===== src/rtl/fetch_ctrl.sv =====
// Fetch sequencer: issues imem requests at the PC, tags in-flight fetches with an epoch,
// buffers in-order responses for decode, and handles halt drain and response timeout.
module fetch_ctrl #(
  parameter int MAX_OUTSTANDING = 2,
  parameter int TIMEOUT         = 255
) (
  input  logic        i_clk,
  input  logic        i_rst_n,
  input  logic [31:0] i_pc_addr,
  input  logic        i_redirect,
  output logic        o_pc_hold,
  output logic        o_imem_req,
  output logic [31:0] o_imem_addr,
  input  logic        i_imem_gnt,
  input  logic        i_imem_rvalid,
  input  logic [31:0] i_imem_rdata,
  output logic        o_inst_valid,
  output logic [31:0] o_inst,
  output logic [31:0] o_inst_pc,
  input  logic        i_inst_ready,
  input  logic        i_halt_req,
  output logic        o_halted,
  output logic        o_fetch_err
);
  localparam int PW = (MAX_OUTSTANDING > 1) ? $clog2(MAX_OUTSTANDING) : 1;
  localparam int CW = $clog2(MAX_OUTSTANDING + 1);
  localparam logic [PW-1:0] PTR_LAST = PW'(MAX_OUTSTANDING - 1);
  localparam logic [CW-1:0] CNT_MAX  = CW'(MAX_OUTSTANDING);
  localparam logic [7:0]    TMO_VAL  = 8'(TIMEOUT);

  typedef enum logic [2:0] {S_IDLE, S_RUN, S_DRAIN, S_HALTED, S_ERR} state_e;
  state_e state_q, state_d;

  logic [31:0]                tag_addr_q [MAX_OUTSTANDING];
  logic [MAX_OUTSTANDING-1:0] tag_ep_q;
  logic [PW-1:0]              tag_wr_q, tag_wr_d, tag_rd_q, tag_rd_d;
  logic [CW-1:0]              out_q, out_d;

  logic [31:0]   buf_inst_q [MAX_OUTSTANDING];
  logic [31:0]   buf_pc_q   [MAX_OUTSTANDING];
  logic [PW-1:0] buf_wr_q, buf_wr_d, buf_rd_q, buf_rd_d;
  logic [CW-1:0] buf_cnt_q, buf_cnt_d;

  logic       epoch_q, epoch_d;
  logic [7:0] timer_q, timer_d;

  logic fire, rsp, hit, pop, push, overflow, proto_err, tmo;

  function automatic logic [PW-1:0] ptr_inc(input logic [PW-1:0] p);
    return (p == PTR_LAST) ? '0 : p + PW'(1);
  endfunction

  // Credit counts both in-flight and buffered entries so a response always has a slot.
  assign o_imem_req  = (state_q == S_RUN) &&
                       (({1'b0, out_q} + {1'b0, buf_cnt_q}) < {1'b0, CNT_MAX});
  assign o_imem_addr = i_pc_addr;
  assign fire        = o_imem_req & i_imem_gnt;
  assign rsp         = i_imem_rvalid & (out_q != '0);
  assign hit         = rsp & (tag_ep_q[tag_rd_q] == epoch_q);

  assign o_inst_valid = (buf_cnt_q != '0) && (state_q != S_ERR);
  assign pop          = o_inst_valid & i_inst_ready;
  assign overflow     = hit && (buf_cnt_q == CNT_MAX) && !pop;
  assign push         = hit & !overflow & !i_redirect;
  assign proto_err    = (i_imem_rvalid && (out_q == '0)) || overflow;
  assign tmo          = (timer_q == TMO_VAL);

  assign o_pc_hold   = (state_q == S_ERR) | (!fire & !i_redirect);
  assign o_halted    = (state_q == S_HALTED);
  assign o_fetch_err = (state_q == S_ERR);
  assign o_inst      = o_inst_valid ? buf_inst_q[buf_rd_q] : '0;
  assign o_inst_pc   = o_inst_valid ? buf_pc_q[buf_rd_q]   : '0;

  always_comb begin
    state_d = state_q;
    case (state_q)
      S_IDLE:   state_d = S_RUN;
      S_RUN:    if (i_halt_req) state_d = S_DRAIN;
      S_DRAIN:  if (out_q == '0) state_d = S_HALTED;
      S_HALTED: if (!i_halt_req) state_d = S_RUN;
      default:  state_d = S_ERR;
    endcase
    if (proto_err || tmo) state_d = S_ERR;
  end

  always_comb begin
    tag_wr_d  = tag_wr_q;
    tag_rd_d  = tag_rd_q;
    out_d     = out_q;
    buf_wr_d  = buf_wr_q;
    buf_rd_d  = buf_rd_q;
    buf_cnt_d = buf_cnt_q;
    epoch_d   = epoch_q;
    timer_d   = '0;
    if (fire) tag_wr_d = ptr_inc(tag_wr_q);
    if (rsp)  tag_rd_d = ptr_inc(tag_rd_q);
    case ({fire, rsp})
      2'b10:   out_d = out_q + CW'(1);
      2'b01:   out_d = out_q - CW'(1);
      default: out_d = out_q;
    endcase
    if ((out_q != '0) && !i_imem_rvalid) timer_d = timer_q + 8'd1;
    // Redirect flushes the buffer; in-flight tags stay so stale responses drain and drop.
    if (i_redirect) begin
      epoch_d   = ~epoch_q;
      buf_wr_d  = '0;
      buf_rd_d  = '0;
      buf_cnt_d = '0;
    end else begin
      if (push) buf_wr_d = ptr_inc(buf_wr_q);
      if (pop)  buf_rd_d = ptr_inc(buf_rd_q);
      case ({push, pop})
        2'b10:   buf_cnt_d = buf_cnt_q + CW'(1);
        2'b01:   buf_cnt_d = buf_cnt_q - CW'(1);
        default: buf_cnt_d = buf_cnt_q;
      endcase
    end
  end

  always_ff @(posedge i_clk or negedge i_rst_n) begin
    if (!i_rst_n) begin
      state_q   <= S_IDLE;
      tag_ep_q  <= '0;
      tag_wr_q  <= '0;
      tag_rd_q  <= '0;
      out_q     <= '0;
      buf_wr_q  <= '0;
      buf_rd_q  <= '0;
      buf_cnt_q <= '0;
      epoch_q   <= 1'b0;
      timer_q   <= '0;
    end else begin
      state_q   <= state_d;
      if (fire) tag_ep_q[tag_wr_q] <= epoch_q;
      tag_wr_q  <= tag_wr_d;
      tag_rd_q  <= tag_rd_d;
      out_q     <= out_d;
      buf_wr_q  <= buf_wr_d;
      buf_rd_q  <= buf_rd_d;
      buf_cnt_q <= buf_cnt_d;
      epoch_q   <= epoch_d;
      timer_q   <= timer_d;
    end
  end

  always_ff @(posedge i_clk) begin
    if (fire) tag_addr_q[tag_wr_q] <= i_pc_addr;
    if (push) begin
      buf_inst_q[buf_wr_q] <= i_imem_rdata;
      buf_pc_q[buf_wr_q]   <= tag_addr_q[tag_rd_q];
    end
  end

endmodule

===== config.mk =====
export PLATFORM = asap7
export DESIGN_NAME = fetch_ctrl
export DESIGN_NICKNAME = d
export VERILOG_FILES = /design/src/rtl/fetch_ctrl.sv
export SDC_FILE = /design/constraint.sdc
export NUM_CORES = 1
export LEC_CHECK = 0
export BUFFER_PORTS_ARGS = -buffer_cell BUFx2_ASAP7_75t_R
export CORE_MARGIN = 1.2
export CORE_UTILIZATION = 30
export CORNER = TC
export DETAILED_ROUTE_END_ITERATION = 10
export GPL_ROUTABILITY_DRIVEN = 0
export PLACE_DENSITY_LB_ADDON = 0.3
export SLEW_MARGIN = 10
export SYNTH_ARGS = -nofsm -noshare
export SYNTH_HDL_FRONTEND = slang
export SYNTH_SLANG_ARGS = --single-unit

===== constraint.sdc =====
# times in ps, capacitances in fF
create_clock -name i_clk -period 560 [get_ports i_clk]
set_input_delay 28 -clock i_clk [delete_from_list [all_inputs] [get_ports i_clk]]
set_output_delay 28 -clock i_clk [all_outputs]
set_load 10 [all_outputs]

After elaboration in Yosys (flattened, before gate mapping)
Memories as Yosys holds them, arrays and structs flattened.
Index checks and enable logic that the tools add are counted.
- flip-flop bits (word level): 22
- memory bits (writable): 192
- input bits: 71
- output and inout bits: 101
- word-level logic and storage cells: 102
- memories: 3
- add/sub/neg operators: 10
- $lt $le $gt $ge: 4
- equality and inequality tests: 15
- multiplexer cells: 28
- bitwise logic cells: 9
- reduce and logical (&&, ||, !) cells: 23
- memory list (name ; words ; width ; read ports ; clocked after Yosys merged registers in ; write ports ; RTL line ; text):
    buf_inst_q ; 2 ; 32 ; 1 ; 0 ; 1 ; 39 ; logic [31:0] buf_inst_q [MAX_OUTSTANDING];
    buf_pc_q ; 2 ; 32 ; 1 ; 0 ; 1 ; 40 ; logic [31:0] buf_pc_q [MAX_OUTSTANDING];
    tag_addr_q ; 2 ; 32 ; 1 ; 0 ; 1 ; 34 ; logic [31:0] tag_addr_q [MAX_OUTSTANDING];
- operator list (operator ; number):
    $mux W32 ; 2
    $mux W1 ; 15
    $mux W3 ; 4
    $pmux W3 S4 ; 1
    $reduce_bool A2 Y1 ; 5
    $add A8 B1 Y8 const B ; 1
    $eq A8 B8 Y1 const B ; 1
    $mux W8 ; 1
    $pmux W2 S2 ; 2
    $and A1 B1 Y1 ; 7
    $logic_and A1 B1 Y1 ; 7
    $eq A2 B2 Y1 const B ; 3
    $eq A3 B2 Y1 const B ; 2
    $ne A3 B2 Y1 const B ; 2
    $ne A3 B3 Y1 const B ; 2
    $logic_not A1 Y1 ; 5
    $add A1 B1 Y1 const B ; 4
    $add A2 B1 Y2 const B ; 2
    $eq A2 B1 Y1 const B ; 2
    $lt A1 B2 Y1 const B ; 2
    $sub A2 B1 Y2 const B ; 2
    $add A2 B2 Y3 ; 1
    $eq A3 B1 Y1 const B ; 1
    $eq A3 B3 Y1 const B ; 1
    other kinds (13) ; 14

Depth between registers and ports, before layout
Gate-level depths: netlist of run 1.
- word-level depth: 12
- gate-level depth with buffers: 9
- gate-level depth less buffers: 6

Worst setup path before layout of run 1
No wires, ideal clock.
- path kind: reg-to-reg
- start: reg tag_rd_q
- end: mem buf_inst_q[0][24]
- setup time: 17.5 ps
- data arrival time: 302.3 ps
- required time: 542.5 ps
- path slack: 240.2 ps
- cell stages (with the launch flop): 10
- buffers on the path: 3
- period minus slack after synthesis: 319.8 ps
- cell sequence: DFFASRHQNx1 -> AND2x2 -> AO21x1 -> XNOR2x1 -> OR5x1 -> BUFx3 -> BUFx6f -> BUFx12f -> NAND2x1 -> OA21x2
- word-level cells in the longest chain between the ends: 11
- ends and longest elaborated chain (element ; RTL line ; text):
    from (decl) ; 36 ; logic [PW-1:0] tag_wr_q, tag_wr_d, tag_rd_q, tag_rd_d;
    from (signal assigned) ; 136 ; tag_rd_q <= tag_rd_d;
    $mux W1 (implied by the code) * (2 in series) ; 59 ; assign hit = rsp & (tag_ep_q[tag_rd_q] == epoch_q);
    $eq A1 B1 Y1 * ; 59 ;
    $and A1 B1 Y1 * ; 59 ;
    $logic_and A1 B1 Y1 (2 in series) ; 63 ; assign overflow = hit && (buf_cnt_q == CNT_MAX) && !pop;
    $logic_not A1 Y1 ; 64 ; assign push = hit & !overflow & !i_redirect;
    $and A1 B1 Y1 * (2 in series) ; 64 ;
    $mux W1 * ; 148 ; if (push) begin
    $mux W1 (implied by the code) * ; 149 ; buf_inst_q[buf_wr_q] <= i_imem_rdata;
    to (decl) ; 39 ;
Every way passes the cells marked *; elsewhere a longest branch is shown, timed or not. The select of a mux whose other input is x is not followed.

Worst setup path after layout of run 1
- start: reg buf_cnt_q[1]
- end: out o_inst[7]
- word-level cells in the longest chain between the ends: 3
- ends and longest elaborated chain (element ; RTL line ; text):
    from (decl) ; 42 ; logic [CW-1:0] buf_cnt_q, buf_cnt_d;
    from (signal assigned) ; 140 ; buf_cnt_q <= buf_cnt_d;
    $reduce_bool A2 Y1 ; 61 ; assign o_inst_valid = (buf_cnt_q != '0) && (state_q != S_ERR);
    $logic_and A1 B1 Y1 ; 61 ;
    $mux W32 ; 71 ; assign o_inst = o_inst_valid ? buf_inst_q[buf_rd_q] : '0;
    to (decl) ; 18 ; output logic [31:0] o_inst,
No other way between the ends.

==> impl_metrics.yaml, run 1 <==
timing:
  hold_viol_final: 0
  min_period_ps: 447
  max_slew_margin_pct: 25.3
  timing.setup.tns_ps: 0
  worst_pin_slew_ps: 239
  rsz0062_at_grt: "no"
  fmax_mhz: 2240
  setup_violations: 0
  drv_slew: 0
  final.period_utilization_pct: 79.8
  skew_ps: 6.73
clock_network:
  cts.sinks: 214
  clkLatencyLatePin_ps: 82
  cts_tree: "built"
  post_cts_resized: 0
  cts-root-buf: "BUFx8"
  cts_hold_buf: 158
  htree_levels: 1
  cts_setup_buffers: 0
  clk_pin_slew_ps: 17
  cts_buffer_depth: 3
  cts_buffers: 14
power:
  peakVddDrop_v: 0.00408
  p_leak_nw: 163
  powerDensity_nw_per_um2: 9020
synthesis:
  yosys_register_bits: 214
  seq_area_frac_synth_pct: 46.3
  synth_cells: 1051
  synthArstFlopShare_pct: 10.3
  synth_area_sq_um: 139
  synth_warnings: 1
  syn_avg_cell_area_sq_um: 0.132
  ys_types: 32
  ys.flop_type: "DFFHQNx1"
setup_path:
  cp_max_fo: 41
  cp.arrival_ps: 419
  start_kind: "flip-flop"
  r2r-end: "buf_inst_q[0][27]"
  worst-r2r-setup-slack_ps: 136
  critPathRequiredTime_ps: 532
  r2r_start: "tag_rd_q"
  rr_worst_depth: 8
  crit_path_end_kind: "output pin"
  critPathKind: "reg -> out"
min_path:
  min_path_cells: 4
  hold_end: "tag_addr_q[0][17]"
  hold_start: "i_pc_addr[17]"
  hold_path_class: "in -> reg"
grt:
  first_global_vias: 8879
  overflow: 0
  grt_pass1_wl_mm: 4.49
  grtUsageTotal_pct: 5.95
  grt_max_degree: 79
job:
  cap_viol_max_count: 0
placement:
  dp_cells: 1310
  dpl.hpwl_mm: 1.90
  io_buffers: 171
finish:
  area_growth_pct: 20.5
  diodes: 0
  drive_above_1_share_pct: 47.4
  nets: 1403
  finalNonFillerCells: 1498
routing:
  drcViolationCount: 0
  vias: 9419
  wl_per_cell_microns: 1.91
  routed_wl_mm: 2.86
  wl_m3_mm: 1.23
  drt-m2-wl_mm: 1.29
  postRouteAntennaNets: 0
  drt_first_pass_iters: 3
  drt_iter0_markers: 182
  wl_m4_microns: 225
  via_per_inst: 6.29
die:
  die_x_microns: 23.9
  num_rows: 79
  floorplan.die_area_sq_um: 572
  start_util_pct: 30.4
  ios: 172
  fp.dieH_microns: 23.9
  core-area_sq_um: 457
status:
  outcome: "finished clean"
-- how the worst max path moves through the flow --
stage,startpoint,endpoint,slack (ps),cells past startpoint
2_1_floorplan,tag_rd_q,buf_inst_q[0][24],240,9
3_3_place_gp,tag_rd_q,buf_pc_q[0][6],144,8
3_5_place_dp,tag_rd_q,buf_pc_q[0][11],142,8
4_1_cts,buf_cnt_q[1],o_inst[0],101,5
5_1_grt,buf_cnt_q[1],o_inst[0],87,5
6_report,buf_cnt_q[1],o_inst[7],113,5
-- logic make-up (layout without fill, tap and decap cells) --
kind of cell	Yosys count	count (layout)	synth area share, %
other cells	1	22	0.0315
xor+xnor	11	11	1.28
buf+inv	180	448	8.49
simple gates	343	343	22.0
flops	214	214	46.3
compound gates	302	302	22.0
-- routing by layer --
| metal | global-route usage, % | vias to the layer above | part of all wire [%] |
|---|---|---|---|
| M1 | - | 3924 | - |
| M2 | 15.0 | 5023 | 45 |
| M3 | 11.0 | 377 | 43 |
| M4 | 1.59 | 95 | 7.9 |
| M5 | 1.56 | 0 | 3.8 |
| M6 | 0 | 0 | 0 |
| M7 | 0 | - | 0 |
-- power by group --
group / internal (W) / leakage [nW] / switching, W
Clock: 0.000189 / 8.33 / 0.000169
Combinational: 0.000218 / 108 / 0.000192
Sequential: 0.000663 / 46.0 / 0.0000783
Total: 0.00107 / 163 / 0.000440
-- sequential cells by signal (all words and copies together) (netlist names) --
name	count
tag_addr_q	64
out_q	2
buf_rd_q	1
buf_inst_q	64
buf_pc_q	64
state_q	3
tag_ep_q	2
tag_wr_q	1
buf_cnt_q	2
buf_wr_q	1
tag_rd_q	1
epoch_q	1
timer_q	8
-- worst max-delay path, cell delays in order, from the launching register on --
cell and delay (ps):
DFFASRHQNx1 92, NAND2x1 27, OA21x2 71, BUFx3 60, OA211x2 38, BUFx2 39
-- cells in the final DEF, fill, tap and decap left out, types with 2 or more instances in the layout --
| cell | count |
|---|---|
| AND2x2 | 71 |
| AND3x1 | 12 |
| AND4x1 | 4 |
| AO21x1 | 123 |
| AO21x2 | 8 |
| BUFx10 | 2 |
| BUFx16f | 12 |
| BUFx2 | 336 |
| BUFx3 | 10 |
| BUFx6f | 5 |
| BUFx8 | 3 |
| DFFASRHQNx1 | 22 |
| DFFHQNx1 | 192 |
| INVx1 | 73 |
| INVx3 | 4 |
| NAND2x1 | 139 |
| NOR2x1 | 67 |
| NOR3x1 | 3 |
| OA211x2 | 64 |
| OA21x2 | 70 |
| OAI21x1 | 35 |
| OR2x2 | 35 |
| OR3x1 | 5 |
| OR4x1 | 2 |
| OR5x1 | 2 |
| TIEHIx1 | 22 |
| XNOR2x2 | 9 |
-- through the flow --
stage          hold WS (ps)  setup WS (ps)  cell area, sq um  utilization, %  power, W
2_1_floorplan          6.84            240               140               -   0.00111
3_3_place_gp           46.8            144               150            32.8   0.00114
3_5_place_dp           47.5            142               150            32.8   0.00114
4_1_cts              0.0613            101               167            36.5   0.00152
5_1_grt               0.238           86.8               167            36.6   0.00156
6_report               3.33            113               167            36.6   0.00151
-- synth_stat cells (all sizes together), types with 22 or more instances --
cell | n | area [sq um]
AND2 | 71 | 6.21
INV | 74 | 3.25
OR2 | 35 | 3.06
DFFHQN | 192 | 56.0
NOR2 | 67 | 5.86
DFFASRHQN | 22 | 8.34
OAI21 | 35 | 4.08
OA211 | 64 | 7.46
NAND2 | 140 | 12.3
BUF | 106 | 8.54
AO21 | 131 | 11.6
OA21 | 70 | 7.14
-- area by class of cell --
cell class / instances / area (sq um)
Clock buffer: 18 / 4.86
Tie cell: 22 / 0.962
Multi-Input combinational cell: 656 / 62.8
Sequential cell: 214 / 64.3
Clock inverter: 6 / 0.627
Fill cell: 2172 / 290
Inverter: 74 / 3.25
Tap cell: 158 / 4.61
Timing Repair Buffer: 350 / 26.0
(Power assumes the default switching activity.)
==> run 2: changes to the inputs <==
- clock period: 560 -> 400 ps (I/O delays scaled with it)
==> impl_metrics.yaml, run 2 (synthesis gave the netlist of run 1 again) <==
status:
  outcome: "finished clean"
timing:
  setup_violations: 0
  rsz0062_at_grt: "no"
  min_period_ps: 381
  timing.final.ws_setup_ps: 18.8
  drv_slew: 0
  whs_ps: 2.29
  max_slew_margin_pct: 56.9
  hold_viol_final: 0
  final.period_utilization_pct: 95.3
  fmax_mhz: 2620
  timing.setup.tns_ps: 0
  skew_ps: 9.47
  worst_pin_slew_ps: 138
routing:
  drt_iter0_markers: 140
  drt_first_pass_iters: 3
  vias: 10000
  routed_wl_mm: 2.98
  wl_per_cell_microns: 1.85
  postRouteAntennaNets: 0
  drcViolationCount: 0
  via_per_inst: 6.22
finish:
  drive_above_1_share_pct: 51.5
  diodes: 0
  nets: 1518
  fillers: 2212
  mostFrequentLayoutCells: "BUFx2 (443), DFFHQNx1 (192), NAND2x1 (139), AO21x1 (123), INVx1 (73)"
  seq_area_sq_um: 64.3
  multi_input_area_sq_um: 62.8
  final_common_cell: "BUFx2"
  finalNonFillerCells: 1611
  area_growth_pct: 27.3
  reg_top3: "buf_inst_q x64, buf_pc_q x64, tag_addr_q x64"
die:
  num_rows: 79
  fp.dieH_microns: 23.9
  ios: 172
  floorplan.die_area_sq_um: 572
  die_x_microns: 23.9
  start_util_pct: 30.4
  core-area_sq_um: 457
clock_network:
  cts.sinks: 214
  cts_buffer_depth: 3
  clk_pin_slew_ps: 16
  htree_levels: 1
  cts_buffers: 14
  post_cts_resized: 0
  cts-root-buf: "BUFx8"
  clkLatencyLatePin_ps: 84
  cts_tree: "built"
grt:
  grtUsageTotal_pct: 6.12
  grt_pass1_wl_mm: 4.64
  grt_max_degree: 67
  overflow: 0
  first_global_vias: 9408
job:
  cap_viol_max_count: 0
min_path:
  hold_path_class: "in -> reg"
  hold_start: "i_redirect"
setup_path:
  cp.arrival_ps: 361
  crit_chain: "NAND2x2 > OA21x2 > BUFx6f > OA211x2 > BUFx2"
  cp_max_fo: 66
  start_kind: "flip-flop"
  startpoint: "state_q[0]"
  crit_path_end_kind: "output pin"
  crit_slowest_cell: "DFFASRHQNx1"
  cp_num_buf_inv: 2
  critPathKind: "reg -> out"
  r2r_start: "state_q[0]"
  critPathRequiredTime_ps: 380
  critical_path.top_delay_family: "compound AO/OA/AOI/OAI gates"
  max_stage_delay_ps: 74
power:
  peakVddDrop_v: 0.00560
  seqPwrFrac_pct: 48.1
  pwr-share-comb_pct: 28.2
  p_leak_nw: 177
  powerDensity_nw_per_um2: 12200
  power_switching_w: 0.000619
  power_frac_clock_pct: 23.7
  sw_frac_of_total_pct: 28.7
  p_int_w: 0.00154
placement:
  io_buffers: 171
  dp_cells: 1311
  place_ws_ps: 54.2
  dpl.hpwl_mm: 1.87
run 2: changes by cell type in the layout (fill, tap and decap cells not counted), sizes merged:
cell,before,now
INV,80,77
CKINVDC,0,1
BUF,368,483
run 2: layer usage:
layer | GRT usage, % | share of wire, % | wire length (microns) | vias up
M1 | - | - | - | 4152
M2 | 15.1 | 44 | 1300 | 5411
M3 | 11.8 | 45 | 1330 | 362
M4 | 1.54 | 7.5 | 223 | 98
M5 | 1.53 | 3.9 | 117 | 0
M6 | 0 | 0 | 0 | 0
M7 | 0 | 0 | 0 | -
run 2: worst paths after layout:
kind | depth (start not counted) | slack (ps) | to
max | 5 | 19 | o_inst_pc[2]
min | 4 | 2 | buf_cnt_q[1]
max reg2reg | 7 | 33 | buf_inst_q[0][28]
min reg2reg | 1 | 52 | buf_pc_q[0][9]
max in group asynchronous | 5 | 357 | buf_wr_q
min in group asynchronous | 5 | 12 | out_q[0]
run 2: layout make-up:
class,count,share of cell area [%]
clock buffers,18,2.94
inverters,74,1.84
repair buffers,465,19.9
flip-flops and latches,214,36.4
multi-input cells,656,35.5
well taps,158,2.60
clock inverters,4,0.330
tie cells,22,0.544
run 2: worst min-delay path, cell delays in order:
cell    delay, ps
BUFx2          13
BUFx2          26
INVx1          18
AND4x1         19
run 2: stage by stage:
step	cell area [sq um]	utilization (%)	total power, W
floorplan	140	-	0.00155
global placement	151	33.0	0.00160
detailed placement	151	33.0	0.00161
CTS	176	38.5	0.00217
global route	177	38.7	0.00224
finish	177	38.7	0.00216
run 2: what timing repair did:
action	CTS	global route
endpoints found under the setup margin	0	21
setup buffers	0	7
hold buffers	267	4
endpoints found under the hold margin	170	8
run 2: power groups by stage:
stage	Sequential (W)	Clock (W)	Combinational, W
global route	0.00105	0.000541	0.000646
detailed placement	0.00106	0	0.000546
finish	0.00104	0.000513	0.000608
CTS	0.00104	0.000523	0.000609
floorplan	0.00105	0	0.000504
global placement	0.00106	0	0.000540
==> run 3: changes to the inputs <==
- GPL_TIMING_DRIVEN: default -> 0
==> impl_metrics.yaml, run 3 (synthesis gave the netlist of run 1 again) <==
routing:
  postRouteAntennaNets: 0
  wl_m3_mm: 1.63
  routed_wl_mm: 3.38
  via_per_inst: 6.17
  wl_per_cell_microns: 1.99
  drt_iter0_markers: 178
  vias: 10400
  drt-m2-wl_mm: 1.39
  drt_first_pass_iters: 4
  wl_m4_microns: 262
  drcViolationCount: 0
timing:
  rsz0062_at_grt: "yes"
  max_slew_margin_pct: 67.6
  fmax_mhz: 2610
  timing.setup.tns_ps: 0
  final.period_utilization_pct: 95.7
  worst_pin_slew_ps: 104
  setup_violations: 0
  drv_slew: 0
  hold_viol_final: 0
  whs_ps: 5.25
  min_period_ps: 383
  skew_ps: 6.93
job:
  cap_viol_max_count: 0
finish:
  final_cell_area_sq_um: 183
  final_common_cell: "BUFx2"
  multi_input_area_sq_um: 62.8
  diodes: 0
  fillers: 2227
  area_growth_pct: 31.6
  drive_above_1_share_pct: 54.1
  reg_top3: "buf_inst_q x64, buf_pc_q x64, tag_addr_q x64"
  finalNonFillerCells: 1694
  mostFrequentLayoutCells: "BUFx2 (509), DFFHQNx1 (192), NAND2x1 (139), AO21x1 (123), INVx1 (73)"
  seq_area_sq_um: 64.3
  nets: 1599
setup_path:
  start_kind: "flip-flop"
  critPathKind: "reg -> out"
  worst-r2r-setup-slack_ps: 33
  critPathRequiredTime_ps: 380
  crit_path_end_kind: "output pin"
  cp.arrival_ps: 363
  cp_max_fo: 10
die:
  floorplan.die_area_sq_um: 572
  num_rows: 79
  ios: 172
  fp.dieH_microns: 23.9
  core-area_sq_um: 457
  start_util_pct: 30.4
  die_x_microns: 23.9
power:
  total_power_w: 0.00221
  p_leak_nw: 185
  peakVddDrop_v: 0.00575
  powerDensity_nw_per_um2: 12100
clock_network:
  cts_buffers: 14
  clkLatencyLatePin_ps: 82
  clk_pin_slew_ps: 16
  htree_levels: 1
  cts.sinks: 214
  cts_buffer_depth: 3
  cts_tree: "built"
  cts-root-buf: "BUFx8"
grt:
  grt_max_degree: 24
  overflow: 0
  grt_pass1_wl_mm: 5.19
  grtUsageTotal_pct: 7.03
  first_global_vias: 10200
placement:
  dpl.hpwl_mm: 2.33
  io_buffers: 170
  dp_cells: 1400
  dpl_cell_area_sq_um: 157
status:
  outcome: "finished clean"
min_path:
  hold_path_class: "in -> reg"
[run 3: cell count changes in the layout (fill, tap and decap cells not counted), sizes merged]
cell  change
BUF      +86
INV       -3
[run 3: path summary, 6_finish.rpt]
kind | end | cells after the start | startpoint
max | o_inst_pc[14] | 7 | buf_cnt_q[1]
min | buf_cnt_q[0] | 4 | i_redirect
max reg2reg | buf_inst_q[1][12] | 9 | tag_rd_q
min reg2reg | buf_pc_q[0][9] | 1 | buf_pc_q[0][9]
max in group asynchronous | tag_rd_q | 5 | i_rst_n
min in group asynchronous | buf_cnt_q[0] | 5 | i_rst_n
[run 3: final cells by class]
class	count	share of cell area, %
flip-flops and latches	214	35.2
multi-input cells	656	34.3
tie cells	22	0.526
repair buffers	440	17.6
clock buffers	23	3.23
inverters	74	1.78
clock inverters	1	0.175
plain buffers	106	4.71
well taps	158	2.52
[run 3: critical path, stage by stage (launching register included)]
cell	delay (ps)
DFFASRHQNx1	55
BUFx2	35
NAND2x1	19
OA21x2	26
BUFx2	35
BUFx3	34
OA211x2	32
BUFx2	39
[run 3: routing by layer]
metal / part of all wire [%] / global-route usage (%) / vias to the layer above
M1: - / - / 4317
M2: 41 / 16.4 / 5613
M3: 48 / 14.6 / 418
M4: 7.8 / 1.69 / 99
M5: 2.9 / 1.30 / 0
M6: 0 / 0 / 0
M7: 0 / 0 / -
[run 3: metrics by stage]
stage / setup slack, ps / utilization (%)
final: 17.2 / 40.0
after global routing: -0.726 / 40.0
after CTS: 2.85 / 40.0
after detailed placement: 43.4 / 34.3
after global placement: 44.7 / 34.3
after floorplan: 80.2 / -
[run 3: report_power, final]
part           internal (W)  switching (W)  total [W]  leakage [nW]
registers          0.000928       0.000109    0.00104          46.0
clock network      0.000310       0.000231   0.000541          9.25
logic              0.000346       0.000290   0.000636           130
total               0.00158       0.000630    0.00221           185
[run 3: repair_timing]
action                                  in CTS  in global routing
endpoints found under the setup margin       0                 46
hold buffers                               270                  0
setup buffers                                0                  0
gates resized for setup                      0                 10
endpoints found under the hold margin      172                  0
